## src/rtl/vga_timing_if.sv

```systemverilog
// Raster timing bundle between the VGA timing generator and the pixel/colour stage.
// No valid/ready: every clk carries exactly one raster position, and the consumer samples it unconditionally.
interface vga_timing_if;
    logic       mode;
    logic       o_hsync;
    logic       o_vsync;
    logic [9:0] o_hpos;
    logic [9:0] o_vpos;
    logic       o_hmax;
    logic       o_vmax;
    logic       o_hblank;
    logic       o_vblank;
    logic       o_visible;
    logic       o_mode;

    modport master (
        input  mode,
        output o_hsync, o_vsync, o_hpos, o_vpos, o_hmax, o_vmax,
        output o_hblank, o_vblank, o_visible, o_mode
    );

    modport slave (
        output mode,
        input  o_hsync, o_vsync, o_hpos, o_vpos, o_hmax, o_vmax,
        input  o_hblank, o_vblank, o_visible, o_mode
    );
endinterface

```

## src/rtl/vga_timing_gen.sv

```systemverilog
// Dual-mode VGA raster timing generator (640x480@60 / 640x480@72).
// Every output is a register loaded from the next raster position, so all flags describe the same pixel.
module vga_timing_gen #(
    parameter int H_VIS    = 640,
    parameter int V_VIS    = 480,
    parameter int H0_FP    = 16,
    parameter int H0_SY    = 96,
    parameter int H0_BP    = 48,
    parameter int V0_FP    = 10,
    parameter int V0_SY    = 2,
    parameter int V0_BP    = 33,
    parameter int H1_FP    = 24,
    parameter int H1_SY    = 40,
    parameter int H1_BP    = 128,
    parameter int V1_FP    = 9,
    parameter int V1_SY    = 3,
    parameter int V1_BP    = 28,
    parameter bit SYNC_POL = 1'b0
) (
    input logic         clk,
    input logic         rst_n,
    vga_timing_if.master vga
);

    localparam logic [9:0] H_VIS_W  = 10'(H_VIS);
    localparam logic [9:0] V_VIS_W  = 10'(V_VIS);
    localparam logic [9:0] H0_LAST  = 10'(H_VIS + H0_FP + H0_SY + H0_BP - 1);
    localparam logic [9:0] V0_LAST  = 10'(V_VIS + V0_FP + V0_SY + V0_BP - 1);
    localparam logic [9:0] H1_LAST  = 10'(H_VIS + H1_FP + H1_SY + H1_BP - 1);
    localparam logic [9:0] V1_LAST  = 10'(V_VIS + V1_FP + V1_SY + V1_BP - 1);
    localparam logic [9:0] HS0_BEG  = 10'(H_VIS + H0_FP);
    localparam logic [9:0] HS0_END  = 10'(H_VIS + H0_FP + H0_SY);
    localparam logic [9:0] VS0_BEG  = 10'(V_VIS + V0_FP);
    localparam logic [9:0] VS0_END  = 10'(V_VIS + V0_FP + V0_SY);
    localparam logic [9:0] HS1_BEG  = 10'(H_VIS + H1_FP);
    localparam logic [9:0] HS1_END  = 10'(H_VIS + H1_FP + H1_SY);
    localparam logic [9:0] VS1_BEG  = 10'(V_VIS + V1_FP);
    localparam logic [9:0] VS1_END  = 10'(V_VIS + V1_FP + V1_SY);

    logic [9:0] hpos_q, vpos_q;
    logic       hmax_q, vmax_q, hblank_q, vblank_q, visible_q;
    logic       hsync_q, vsync_q, mode_q;

    logic [9:0] hpos_d, vpos_d;
    logic       mode_d;
    logic       frame_end;
    logic [9:0] h_last, v_last, hs_beg, hs_end, vs_beg, vs_end;

    always_comb begin
        frame_end = hmax_q & vmax_q;
        // The requested mode is only taken on the frame-end edge, so a frame never mixes timings.
        mode_d    = frame_end ? vga.mode : mode_q;

        if (hmax_q) begin
            hpos_d = '0;
            vpos_d = vmax_q ? '0 : vpos_q + 10'd1;
        end else begin
            hpos_d = hpos_q + 10'd1;
            vpos_d = vpos_q;
        end

        h_last = mode_d ? H1_LAST : H0_LAST;
        v_last = mode_d ? V1_LAST : V0_LAST;
        hs_beg = mode_d ? HS1_BEG : HS0_BEG;
        hs_end = mode_d ? HS1_END : HS0_END;
        vs_beg = mode_d ? VS1_BEG : VS0_BEG;
        vs_end = mode_d ? VS1_END : VS0_END;
    end

    always_ff @(posedge clk or negedge rst_n) begin
        if (!rst_n) begin
            hpos_q    <= '0;
            vpos_q    <= '0;
            hmax_q    <= 1'b0;
            vmax_q    <= 1'b0;
            hblank_q  <= 1'b0;
            vblank_q  <= 1'b0;
            visible_q <= 1'b1;
            hsync_q   <= ~SYNC_POL;
            vsync_q   <= ~SYNC_POL;
            mode_q    <= 1'b0;
        end else begin
            hpos_q    <= hpos_d;
            vpos_q    <= vpos_d;
            mode_q    <= mode_d;
            hmax_q    <= (hpos_d == h_last);
            vmax_q    <= (vpos_d == v_last);
            hblank_q  <= (hpos_d >= H_VIS_W);
            vblank_q  <= (vpos_d >= V_VIS_W);
            visible_q <= (hpos_d < H_VIS_W) && (vpos_d < V_VIS_W);
            hsync_q   <= (hpos_d >= hs_beg && hpos_d < hs_end) ? SYNC_POL : ~SYNC_POL;
            // vpos only moves when hpos wraps to 0, which keeps vsync line-aligned.
            vsync_q   <= (vpos_d >= vs_beg && vpos_d < vs_end) ? SYNC_POL : ~SYNC_POL;
        end
    end

    assign vga.o_hpos    = hpos_q;
    assign vga.o_vpos    = vpos_q;
    assign vga.o_hmax    = hmax_q;
    assign vga.o_vmax    = vmax_q;
    assign vga.o_hblank  = hblank_q;
    assign vga.o_vblank  = vblank_q;
    assign vga.o_visible = visible_q;
    assign vga.o_hsync   = hsync_q;
    assign vga.o_vsync   = vsync_q;
    assign vga.o_mode    = mode_q;

endmodule

```

## src/flat_wrapper.sv

```systemverilog
// flat-port wrapper written by rule: the top's interface ports become plain ports
module vga_timing_gen_flat 
#(
    parameter int H_VIS    = 640,
    parameter int V_VIS    = 480,
    parameter int H0_FP    = 16,
    parameter int H0_SY    = 96,
    parameter int H0_BP    = 48,
    parameter int V0_FP    = 10,
    parameter int V0_SY    = 2,
    parameter int V0_BP    = 33,
    parameter int H1_FP    = 24,
    parameter int H1_SY    = 40,
    parameter int H1_BP    = 128,
    parameter int V1_FP    = 9,
    parameter int V1_SY    = 3,
    parameter int V1_BP    = 28,
    parameter bit SYNC_POL = 1'b0
)
  (clk, rst_n, vga_mode, vga_o_hsync, vga_o_vsync, vga_o_hpos, vga_o_vpos, vga_o_hmax, vga_o_vmax, vga_o_hblank, vga_o_vblank, vga_o_visible, vga_o_mode);
  vga_timing_if vga_i ();
  input logic clk;
  input logic rst_n;
  input wire logic [$bits(vga_i.mode)-1:0] vga_mode;
  output wire logic [$bits(vga_i.o_hsync)-1:0] vga_o_hsync;
  output wire logic [$bits(vga_i.o_vsync)-1:0] vga_o_vsync;
  output wire logic [$bits(vga_i.o_hpos)-1:0] vga_o_hpos;
  output wire logic [$bits(vga_i.o_vpos)-1:0] vga_o_vpos;
  output wire logic [$bits(vga_i.o_hmax)-1:0] vga_o_hmax;
  output wire logic [$bits(vga_i.o_vmax)-1:0] vga_o_vmax;
  output wire logic [$bits(vga_i.o_hblank)-1:0] vga_o_hblank;
  output wire logic [$bits(vga_i.o_vblank)-1:0] vga_o_vblank;
  output wire logic [$bits(vga_i.o_visible)-1:0] vga_o_visible;
  output wire logic [$bits(vga_i.o_mode)-1:0] vga_o_mode;
  assign vga_i.mode = vga_mode;
  assign vga_o_hsync = vga_i.o_hsync;
  assign vga_o_vsync = vga_i.o_vsync;
  assign vga_o_hpos = vga_i.o_hpos;
  assign vga_o_vpos = vga_i.o_vpos;
  assign vga_o_hmax = vga_i.o_hmax;
  assign vga_o_vmax = vga_i.o_vmax;
  assign vga_o_hblank = vga_i.o_hblank;
  assign vga_o_vblank = vga_i.o_vblank;
  assign vga_o_visible = vga_i.o_visible;
  assign vga_o_mode = vga_i.o_mode;
  vga_timing_gen #(.H_VIS(H_VIS), .V_VIS(V_VIS), .H0_FP(H0_FP), .H0_SY(H0_SY), .H0_BP(H0_BP), .V0_FP(V0_FP), .V0_SY(V0_SY), .V0_BP(V0_BP), .H1_FP(H1_FP), .H1_SY(H1_SY), .H1_BP(H1_BP), .V1_FP(V1_FP), .V1_SY(V1_SY), .V1_BP(V1_BP), .SYNC_POL(SYNC_POL)) u_core (.clk(clk), .rst_n(rst_n), .vga(vga_i));
endmodule
```

## config.mk

```make
export PLATFORM = asap7
export DESIGN_NAME = vga_timing_gen_flat
export DESIGN_NICKNAME = d
export VERILOG_FILES = /design/src/rtl/vga_timing_if.sv /design/src/rtl/vga_timing_gen.sv /design/src/flat_wrapper.sv
export SDC_FILE = /design/constraint.sdc
export NUM_CORES = 1
export LEC_CHECK = 0
export ABC_AREA = 1
export CORE_ASPECT_RATIO = 0.75
export CORE_MARGIN = 1
export CORE_UTILIZATION = 35
export CORNER = BC
export CTS_BUF_LIST = BUFx4_ASAP7_75t_R
export DETAILED_ROUTE_END_ITERATION = 16
export DONT_BUFFER_PORTS = 1
export SLEW_MARGIN = 10
export SYNTH_ARGS = -nofsm -noshare
export SYNTH_HDL_FRONTEND = slang
export SYNTH_SLANG_ARGS = --single-unit
```

## constraint.sdc

```tcl
# times in ps, capacitances in fF
create_clock -name clk -period 430 [get_ports clk]
set_clock_uncertainty 5 [all_clocks]
set_input_delay 64.5 -clock clk [delete_from_list [all_inputs] [get_ports clk]]
set_output_delay 64.5 -clock clk [all_outputs]
set_load 2 [all_outputs]
```

==> flow_summary_export.csv, run 1 <==
group,metric,value,unit
job,max-cap-violations,0,
timing,setup_viol,0,
clock_network,cts-resized-gates,0,
drt,routed_wl,430,um
critical_path,r2r_start,"u_core.vga.o_hmax",
floorplanning,dieHeight,9.47,um
critical_path,slowest_delay,91,ps
critical_path,crit_required,453,ps
clock_network,clk_latency,42,ps
timing,tightest_slew,114,ps
pwr,power,110,uW
synthesis,synth_area,26.1,um^2
critical_path,critPathLaunchType,"flip-flop",
synthesis,synthTopCellsByArea,"DFFASRHQNx1 41%, NAND2x1 8.7%, NAND3x1 8.6%",
synthesis,syn-mean-instance-area,0.139,um^2
grt,grt_max_degree,29,
critical_path,path_buf_inv,0,
clock_network,clk_pin_slew,22,ps
drt,drc,0,
outcome,status,"finished, final reports clean",
cells_and_area,finish.instance_area,28.9,um^2
drt,vias,1523,
timing,finalHoldViolations,0,
drt,wl_m3,176,um
cells_and_area,area.growth.synth_to_final,11.0,%
synthesis,synth_flop_cell,"DFFASRHQNx1",
pwr,peakVddDrop,0.00148,V
timing,fin_tns_setup,0,ps
grt,grtUsageTotal,4.98,%
critical_path,crit_type,"reg2reg",
synthesis,syn-instance-count,187,
critical_path,timing.rr.end,"u_core.vga.o_visible",
clock_network,clockBufferDepth,2,
synthesis,ys_types,25,
floorplanning,pin_count,31,
clock_network,cts_buffers,3,
drt,routedWlPerCell,1.60,um
synthesis,yosysMostFrequentCell,"INVx1",
grt,grt_pass1_wl,705,um
synthesis,synthArstFlopShare,100,%
timing,finalCriticalPeriod,261,ps
synthesis,synth-seq-cells,28,
critical_path,cpLargestDelayFamily,"simple AND/OR/NAND/NOR gates",
worst_hold_path,min_to,"u_core.vga.o_mode",
clock_network,cts_root_buffer,"BUFx4",
worst_hold_path,hold_depth,2,
drt,drtIter0Drc,23,
drt,wl_m2,180,um
drt,m4_length,48,um
floorplanning,initial_utilization,36.0,%
clock_network,cts_tree,"built",
cells_and_area,n_fill_cell,385,
pwr,total_leakage_power,0.0138,uW
synthesis,ys_warn_count,1,
critical_path,endpoint_kind,"flip-flop",
synthesis,yosys.area.top_type_share,40.7,%
grt,grt_pass1_vias,1425,
cells_and_area,num_antenna_cells,0,
drt,drtAntennaViolNets,0,
synthesis,synth_commonest_cells,"38 x INVx1, 28 x DFFASRHQNx1, 26 x NAND2x1, 17 x NOR2x1",
critical_path,worstPathArrival,284,ps
synthesis,yosysSeqAreaShare,40.7,%
cells_and_area,fin_nets,220,
critical_path,crit_chain,"NOR2x2 > NAND2x2 > NOR2x2 > XOR2x2 > AND2x4 > NAND2x2 > OAI21x1 > NOR2x2",
timing,slew_headroom,64.4,%
grt,overflow,0,
pwr,powerDensity,3800,nW/um^2
critical_path,path_max_fanout,12,
timing,whs,23.2,ps
critical_path,rrSetupSlack,169,ps
floorplanning,die_w,12.0,um
placement,port_buffers,0,
drt,first_pass_iters,3,
synthesis,synth_top_area_cell,"DFFASRHQNx1",
critical_path,crit_top_cell,"NOR2x2",
cells_and_area,drive_gt1_share,14.4,%
timing,fin_crit_sh,60.7,%
timing,rsz0062_at_grt,"no",
clock_network,htree_num_levels,1,
timing,slew_viol_final,0,
placement,post-dp-hpwl,346,um
floorplanning,die_area,113,um^2
worst_hold_path,min_from,"vga_mode",
drt,via_per_inst,5.66,
critical_path,r2r_cells,8,
placement,gp_congestion,0.496,
placement,placed_area,28.5,um^2
critical_path,crit_path_top_delay_cell,"DFFASRHQNx1",
floorplanning,fp.coreArea,72.4,um^2
worst_hold_path,hp-class,"in2reg",
timing,clock.fmax,3830,MHz
clock_network,cts.sinks,28,
floorplanning,row_count,27,
final cells by class:
class	instances	area, um^2	share of cell area [%]
Clock buffer	3	0.306	1.06
Inverter	43	1.98	6.85
Multi-Input combinational cell	112	13.2	45.5
Sequential cell	28	10.6	36.7
Tap cell	54	1.57	5.44
Tie cell	28	1.22	4.23
Timing Repair Buffer	1	0.0729	0.252
worst reg2reg max path: cells and delay by family (launching register included):
kind / cells / stage delay, ps
AOI/OAI and AO/OA: 1 / 12
xor gates and xnor gates: 1 / 24
DFF: 1 / 91
and+or+nand+nor: 6 / 117
flip-flops by register name (all words and copies together), names as in the netlist:
| signal | cells |
|---|---|
| u_core.vga.o_hsync | 1 |
| u_core.vga.o_vsync | 1 |
| u_core.vga.o_vpos | 10 |
| u_core.vga.o_mode | 1 |
| u_core.vga.o_visible | 1 |
| u_core.vga.o_hblank | 1 |
| u_core.vga.o_hmax | 1 |
| u_core.vga.o_vblank | 1 |
| u_core.vga.o_vmax | 1 |
| u_core.vga.o_hpos | 10 |
cell families after synthesis:
kind of cell | count (synthesis) | share of synthesized area [%]
AO/OA/AOI/OAI | 26 | 11.5
XOR/XNOR | 4 | 2.46
buffers and inverters | 46 | 8.67
flip-flops | 28 | 40.7
other | 1 | 0.168
AND/OR/NAND/NOR | 82 | 36.5
metrics by stage:
| stage | std cells | util (%) | worst slack [ps] |
|---|---|---|---|
| 6_report | 269 | 39.9 | 169 |
| 5_1_grt | 269 | 39.9 | 160 |
| 4_1_cts | 269 | 39.9 | 169 |
| 3_5_place_dp | 265 | 39.4 | 172 |
| 3_3_place_gp | 265 | 39.4 | 174 |
| 2_1_floorplan | 214 | - | 227 |
layer usage:
| layer | global-route usage [%] | up-vias | share of wire, % |
|---|---|---|---|
| M7 | 0 | - | 0 |
| M6 | 0 | 0 | 0 |
| M5 | 1.77 | 0 | 5.6 |
| M4 | 2.65 | 20 | 11 |
| M3 | 8.40 | 71 | 41 |
| M2 | 11.8 | 840 | 42 |
| M1 | - | 592 | - |
cells in the final DEF (no fill, tap or decap), types with 2 or more instances in the layout:
cell type,instances
NAND2x1,26
BUFx4,3
NOR2x1,17
INVx1,38
INVx2,4
AND3x1,3
AOI21x1,14
XOR2x2,4
DFFASRHQNx1,28
OAI21x1,10
NAND2x2,6
NOR3x1,3
AND2x4,2
NOR2x2,7
TIEHIx1,28
NAND3x1,14
timing repair:
action | 4_1_cts | 5_1_grt
hold endpoints to repair | 28 | 0
setup buffers | 0 | 0
hold buffers | 1 | 0
power by group:
group          switching, uW  internal (uW)  leakage, uW
combinational           4.19          0.173       0.0106
sequential                 0           60.5      0.00301
clock                   28.0           17.0     0.000228
total                   32.2           77.7       0.0138
worst max path at each step:
stage / from / cells past startpoint / end
5_1_grt: u_core.vga.o_hmax / 8 / u_core.vga.o_vsync
3_3_place_gp: u_core.vga.o_hmax / 8 / u_core.vga.o_visible
4_1_cts: u_core.vga.o_hmax / 8 / u_core.vga.o_visible
6_report: u_core.vga.o_hmax / 8 / u_core.vga.o_visible
2_1_floorplan: u_core.vga.o_hmax / 8 / u_core.vga.o_visible
3_5_place_dp: u_core.vga.o_hmax / 8 / u_core.vga.o_visible
(Power assumes the default switching activity.)
==> inputs of run 2 (changes only) <==
==> constraint.sdc (replaced) <==
# times in ps, capacitances in fF
create_clock -name clk -period 270 [get_ports clk]
set_clock_uncertainty 5 [all_clocks]
set_input_delay 40.5 -clock clk [delete_from_list [all_inputs] [get_ports clk]]
set_output_delay 40.5 -clock clk [all_outputs]
set_load 2 [all_outputs]
==> run 2 against run 1 <==
Power up 68%. Combinational power up 72%. Largest cell class unchanged. Count of clock-buffer cells in the layout unchanged. Clock power up 79%. Largest power group unchanged. Via count up 1.8%.
==> flow_summary_export.csv, run 2 (same netlist as run 1, synthesis figures left out) <==
group,metric,value,unit
outcome,status,"finished, final reports clean",
critical_path,path_max_fanout,6,
grt,grt_pass1_wl,723,um
drt,routedWlPerCell,1.64,um
critical_path,rrSetupSlack,37,ps
worst_hold_path,hp-class,"in2async",
critical_path,r2r_cells,8,
grt,grt_max_degree,29,
placement,post-dp-hpwl,353,um
clock_network,clk_pin_slew,23,ps
timing,fin_tns_setup,0,ps
clock_network,cts.sinks,28,
cells_and_area,num_antenna_cells,0,
floorplanning,initial_utilization,36.0,%
clock_network,cts_setup_buffers,0,
timing,slew_headroom,69.3,%
drt,via_per_inst,5.70,
critical_path,endpoint_kind,"flip-flop",
clock_network,cts_root_buffer,"BUFx4",
timing,fin_crit_sh,86.4,%
grt,grt_pass1_vias,1418,
drt,drtIter0Drc,46,
cells_and_area,area.growth.synth_to_final,11.9,%
placement,place_inst,266,
drt,first_pass_iters,4,
cells_and_area,drive_gt1_share,15.6,%
timing,setup_viol,0,
clock_network,htree_num_levels,1,
clock_network,cts_buffers,3,
timing,finalHoldViolations,0,
job,max-cap-violations,0,
cells_and_area,final_common_cell,"INVx1",
clock_network,clk_latency,42,ps
grt,grtUsageTotal,5.16,%
drt,drtAntennaViolNets,0,
critical_path,r2r_start,"u_core.vga.o_hmax",
placement,gp_congestion,0.519,
critical_path,crit_required,296,ps
cells_and_area,n_fill_cell,382,
critical_path,timing.rr.end,"u_core.vga.o_visible",
timing,tightest_slew,98.2,ps
cells_and_area,final_cell_mix,"38 x INVx1, 28 x DFFASRHQNx1, 28 x TIEHIx1, 26 x NAND2x1, 17 x NOR2x1",
floorplanning,fp.coreArea,72.4,um^2
grt,overflow,0,
timing,slew_viol_final,0,
drt,wl_m2,188,um
timing,whs,7.25,ps
floorplanning,die_w,12.0,um
floorplanning,dieHeight,9.47,um
drt,routed_wl,445,um
drt,drc,0,
cells_and_area,fin_cells,272,
cells_and_area,fin_nets,222,
clock_network,clockBufferDepth,2,
pwr,peakVddDrop,0.00340,V
floorplanning,row_count,27,
drt,vias,1551,
timing,clock.fmax,4280,MHz
critical_path,worstPathArrival,260,ps
timing,rsz0062_at_grt,"no",
clock_network,cts_tree,"built",
placement,port_buffers,0,
drt,m4_length,42,um
pwr,powerDensity,6320,nW/um^2
critical_path,critPathLaunchType,"flip-flop",
clock_network,cts-resized-gates,0,
floorplanning,pin_count,31,
floorplanning,die_area,113,um^2
timing,finalCriticalPeriod,233,ps
drt,wl_m3,194,um
critical_path,crit_type,"reg2reg",
pwr,total_leakage_power,0.0141,uW
run 2: critical path: stages (launching register included):
cell and delay [ps]:
DFFASRHQNx1 73, NOR2x2 32, NAND2x2 25, NOR2x2 16, XOR2x2 24, AND2x4 17
NAND2x2 8, OAI21x1 11, NOR2x2 8
run 2: power breakdown:
| group | leakage (uW) | total (uW) | internal (uW) | switching, uW |
|---|---|---|---|---|
| Sequential | 0.00301 | 96.3 | 96.3 | 0 |
| Combinational | 0.0108 | 7.53 | 0.523 | 7.00 |
| Clock | 0.000277 | 80.6 | 29.1 | 51.4 |
run 2: worst max path at each step:
| stage | from | endpoint | slack, ps | cells after the start |
|---|---|---|---|---|
| after global placement | u_core.vga.o_hmax | u_core.vga.o_visible | 42 | 8 |
| after global routing | u_core.vga.o_hmax | u_core.vga.o_vsync | 29 | 8 |
| after CTS | u_core.vga.o_hmax | u_core.vga.o_visible | 38 | 8 |
| after detailed placement | u_core.vga.o_hmax | u_core.vga.o_visible | 39 | 8 |
| after floorplan | u_core.vga.o_hmax | u_core.vga.o_visible | 67 | 8 |
| final | u_core.vga.o_hmax | u_core.vga.o_visible | 37 | 8 |
run 2: cell type report:
cell class | instances | area, um^2 | area share, %
clock inverters | 1 | 0.0729 | 0.250
clock buffers | 3 | 0.306 | 1.05
well taps | 54 | 1.57 | 5.40
multi-input cells | 112 | 13.2 | 45.1
flip-flops and latches | 28 | 10.6 | 36.4
repair buffers | 3 | 0.233 | 0.800
tie cells | 28 | 1.22 | 4.20
inverters | 43 | 1.98 | 6.80
run 2: layer usage:
metal  track usage [%]  part of all wire (%)  up-vias
M7                   0                     0        -
M1                   -                     -      597
M4                2.47                   9.4       18
M3                9.01                    44       65
M5                1.51                   4.5        0
M6                   0                     0        0
M2                12.5                    42      871
run 2: through the flow:
| step | power [uW] | cell area (um^2) | worst slack (ps) | utilization, % |
|---|---|---|---|---|
| 2_1_floorplan | 103 | 27.3 | 67.0 | - |
| 3_3_place_gp | 103 | 28.6 | 42.4 | 39.5 |
| 3_5_place_dp | 103 | 28.6 | 38.7 | 39.5 |
| 4_1_cts | 186 | 29.2 | 38.0 | 40.3 |
| 5_1_grt | 191 | 29.2 | 29.0 | 40.3 |
| 6_report | 184 | 29.2 | 36.6 | 40.3 |
run 2: timing repair:
| action | CTS | global route |
|---|---|---|
| endpoints found under the hold margin | 29 | 0 |
| setup endpoints to repair | 0 | 0 |
| hold buffers | 2 | 0 |
==> inputs of run 3 (changes only) <==
--- a/config.mk
+++ b/config.mk
@@ -13,6 +13,7 @@
 export CTS_BUF_LIST = BUFx4_ASAP7_75t_R
 export DETAILED_ROUTE_END_ITERATION = 16
 export DONT_BUFFER_PORTS = 1
+export GPL_TIMING_DRIVEN = 0
 export SLEW_MARGIN = 10
 export SYNTH_ARGS = -nofsm -noshare
 export SYNTH_HDL_FRONTEND = slang
==> run 3 against run 2 <==
Count of clock-buffer cells in the layout did not move. Maximum frequency rose by 7.3%. Worst setup slack improved by 16 ps. Clock power fell by 5.1%. Highest routed layer unchanged.
==> flow_summary_export.csv, run 3 (same netlist as run 1, synthesis figures left out) <==
group,metric,value,unit
cells_and_area,fin_nets,224,
floorplanning,die_area,113,um^2
cells_and_area,final_cell_mix,"38 x INVx1, 28 x DFFASRHQNx1, 28 x TIEHIx1, 26 x NAND2x1, 17 x NOR2x1",
critical_path,critPathLaunchType,"flip-flop",
timing,finalCriticalPeriod,217,ps
clock_network,cts.sinks,28,
timing,fin_crit_sh,80.5,%
cells_and_area,num_antenna_cells,0,
clock_network,cts_tree,"built",
timing,rsz0062_at_grt,"no",
drt,wl_m2,185,um
pwr,total_leakage_power,0.0144,uW
clock_network,cts_buffers,3,
timing,tightest_slew,93.9,ps
grt,grt_max_degree,29,
drt,routedWlPerCell,1.59,um
drt,drtIter0Drc,27,
drt,m4_length,42,um
clock_network,clk_latency,42,ps
floorplanning,fp.coreArea,72.4,um^2
placement,port_buffers,0,
grt,grtUsageTotal,5.07,%
critical_path,worstPathArrival,242,ps
floorplanning,row_count,27,
clock_network,cts_hold_buf,2,
outcome,status,"finished, final reports clean",
worst_hold_path,hp-class,"in2async",
drt,wl_m3,185,um
critical_path,r2r_start,"u_core.vga.o_hmax",
floorplanning,initial_utilization,36.0,%
drt,routed_wl,436,um
cells_and_area,finish.instance_area,29.3,um^2
critical_path,crit_chain,"NOR2x2 > NAND2x2 > NOR2x2 > XOR2x2 > AND2x4 > NAND2x2 > OAI21x1 > NOR2x2",
cells_and_area,area.growth.synth_to_final,12.5,%
job,max-cap-violations,0,
critical_path,crit_top_cell,"NOR2x2",
pwr,peakVddDrop,0.00362,V
placement,placed_area,28.8,um^2
cells_and_area,drive_gt1_share,16.4,%
clock_network,cts-resized-gates,0,
critical_path,path_max_fanout,6,
timing,fin_tns_setup,0,ps
cells_and_area,final_common_cell,"INVx1",
drt,first_pass_iters,2,
placement,gp_congestion,0.532,
pwr,powerDensity,6140,nW/um^2
clock_network,cts_root_buffer,"BUFx4",
grt,grt_pass1_vias,1417,
drt,drtAntennaViolNets,0,
critical_path,crit_path_top_delay_cell,"DFFASRHQNx1",
critical_path,endpoint_kind,"flip-flop",
timing,finalHoldViolations,0,
timing,slew_viol_final,0,
drt,vias,1559,
drt,routed.top_layer,"M5",
clock_network,clk_pin_slew,24,ps
drt,via_per_inst,5.69,
drt,drc,0,
grt,grt_pass1_wl,711,um
timing,whs,5.21,ps
clock_network,htree_num_levels,1,
clock_network,clockBufferDepth,2,
floorplanning,die_w,12.0,um
timing,clock.fmax,4600,MHz
pwr,power,180,uW
floorplanning,pin_count,31,
clock_network,cts_setup_buffers,0,
critical_path,crit_type,"reg2reg",
critical_path,slowest_delay,62,ps
critical_path,crit_required,295,ps
timing,setup_viol,0,
critical_path,startpoint,"u_core.vga.o_hmax",
timing,slew_headroom,70.6,%
grt,overflow,0,
floorplanning,dieHeight,9.47,um
placement,post-dp-hpwl,342,um
-- run 3: cell count changes in the layout (fill, tap and decap cells not counted) --
cell,previous run,this run
INVx3,1,0
INVx2,4,5
BUFx4f,0,1
BUFx2,2,3
-- run 3: final cells by class --
class,count,area (um^2)
Buffer,3,0.277
Clock buffer,3,0.306
Clock inverter,1,0.0583
Fill cell,394,43.1
Inverter,43,1.98
Multi-Input combinational cell,112,13.2
Sequential cell,28,10.6
Tap cell,54,1.57
Tie cell,28,1.22
Timing Repair Buffer,2,0.146
-- run 3: per-stage QoR --
stage | util [%] | instances | setup WS (ps)
after floorplan | - | 214 | 67.0
after global placement | 39.8 | 268 | 57.0
after detailed placement | 39.8 | 268 | 56.4
after CTS | 40.5 | 274 | 53.3
after global routing | 40.5 | 274 | 45.4
final | 40.5 | 274 | 52.5
-- run 3: worst paths after layout --
path / to / slack (ps) / cells after the start
min in group clk: u_core.vga.o_mode / 13 / 3
setup reg to reg: u_core.vga.o_visible / 53 / 8
hold reg to reg: u_core.vga.o_hpos[2] / 46 / 2
setup / recovery: u_core.vga.o_visible / 53 / 8
hold / removal: u_core.vga.o_vpos[5] / 5 / 1
max in group asynchronous: u_core.vga.o_visible / 212 / 1
-- run 3: critical path: cells and delay by family (launching register included) --
kind                      cells  cell delay, ps
and+or+nand+nor               6             100
DFF                           1              62
xor gates and xnor gates      1              25
AOI/OAI and AO/OA             1              12
-- run 3: power by group --
group | total, uW | internal [uW] | switching, uW
sequential | 96.3 | 96.3 | 0
combinational | 7.36 | 0.522 | 6.83
clock | 76.5 | 28.3 | 48.3
-- run 3: metal layers --
metal	up-vias	global-route usage, %
M1	601	-
M3	73	8.71
M4	20	2.73
M6	0	0
M7	-	0
M2	865	11.9
M5	0	1.77
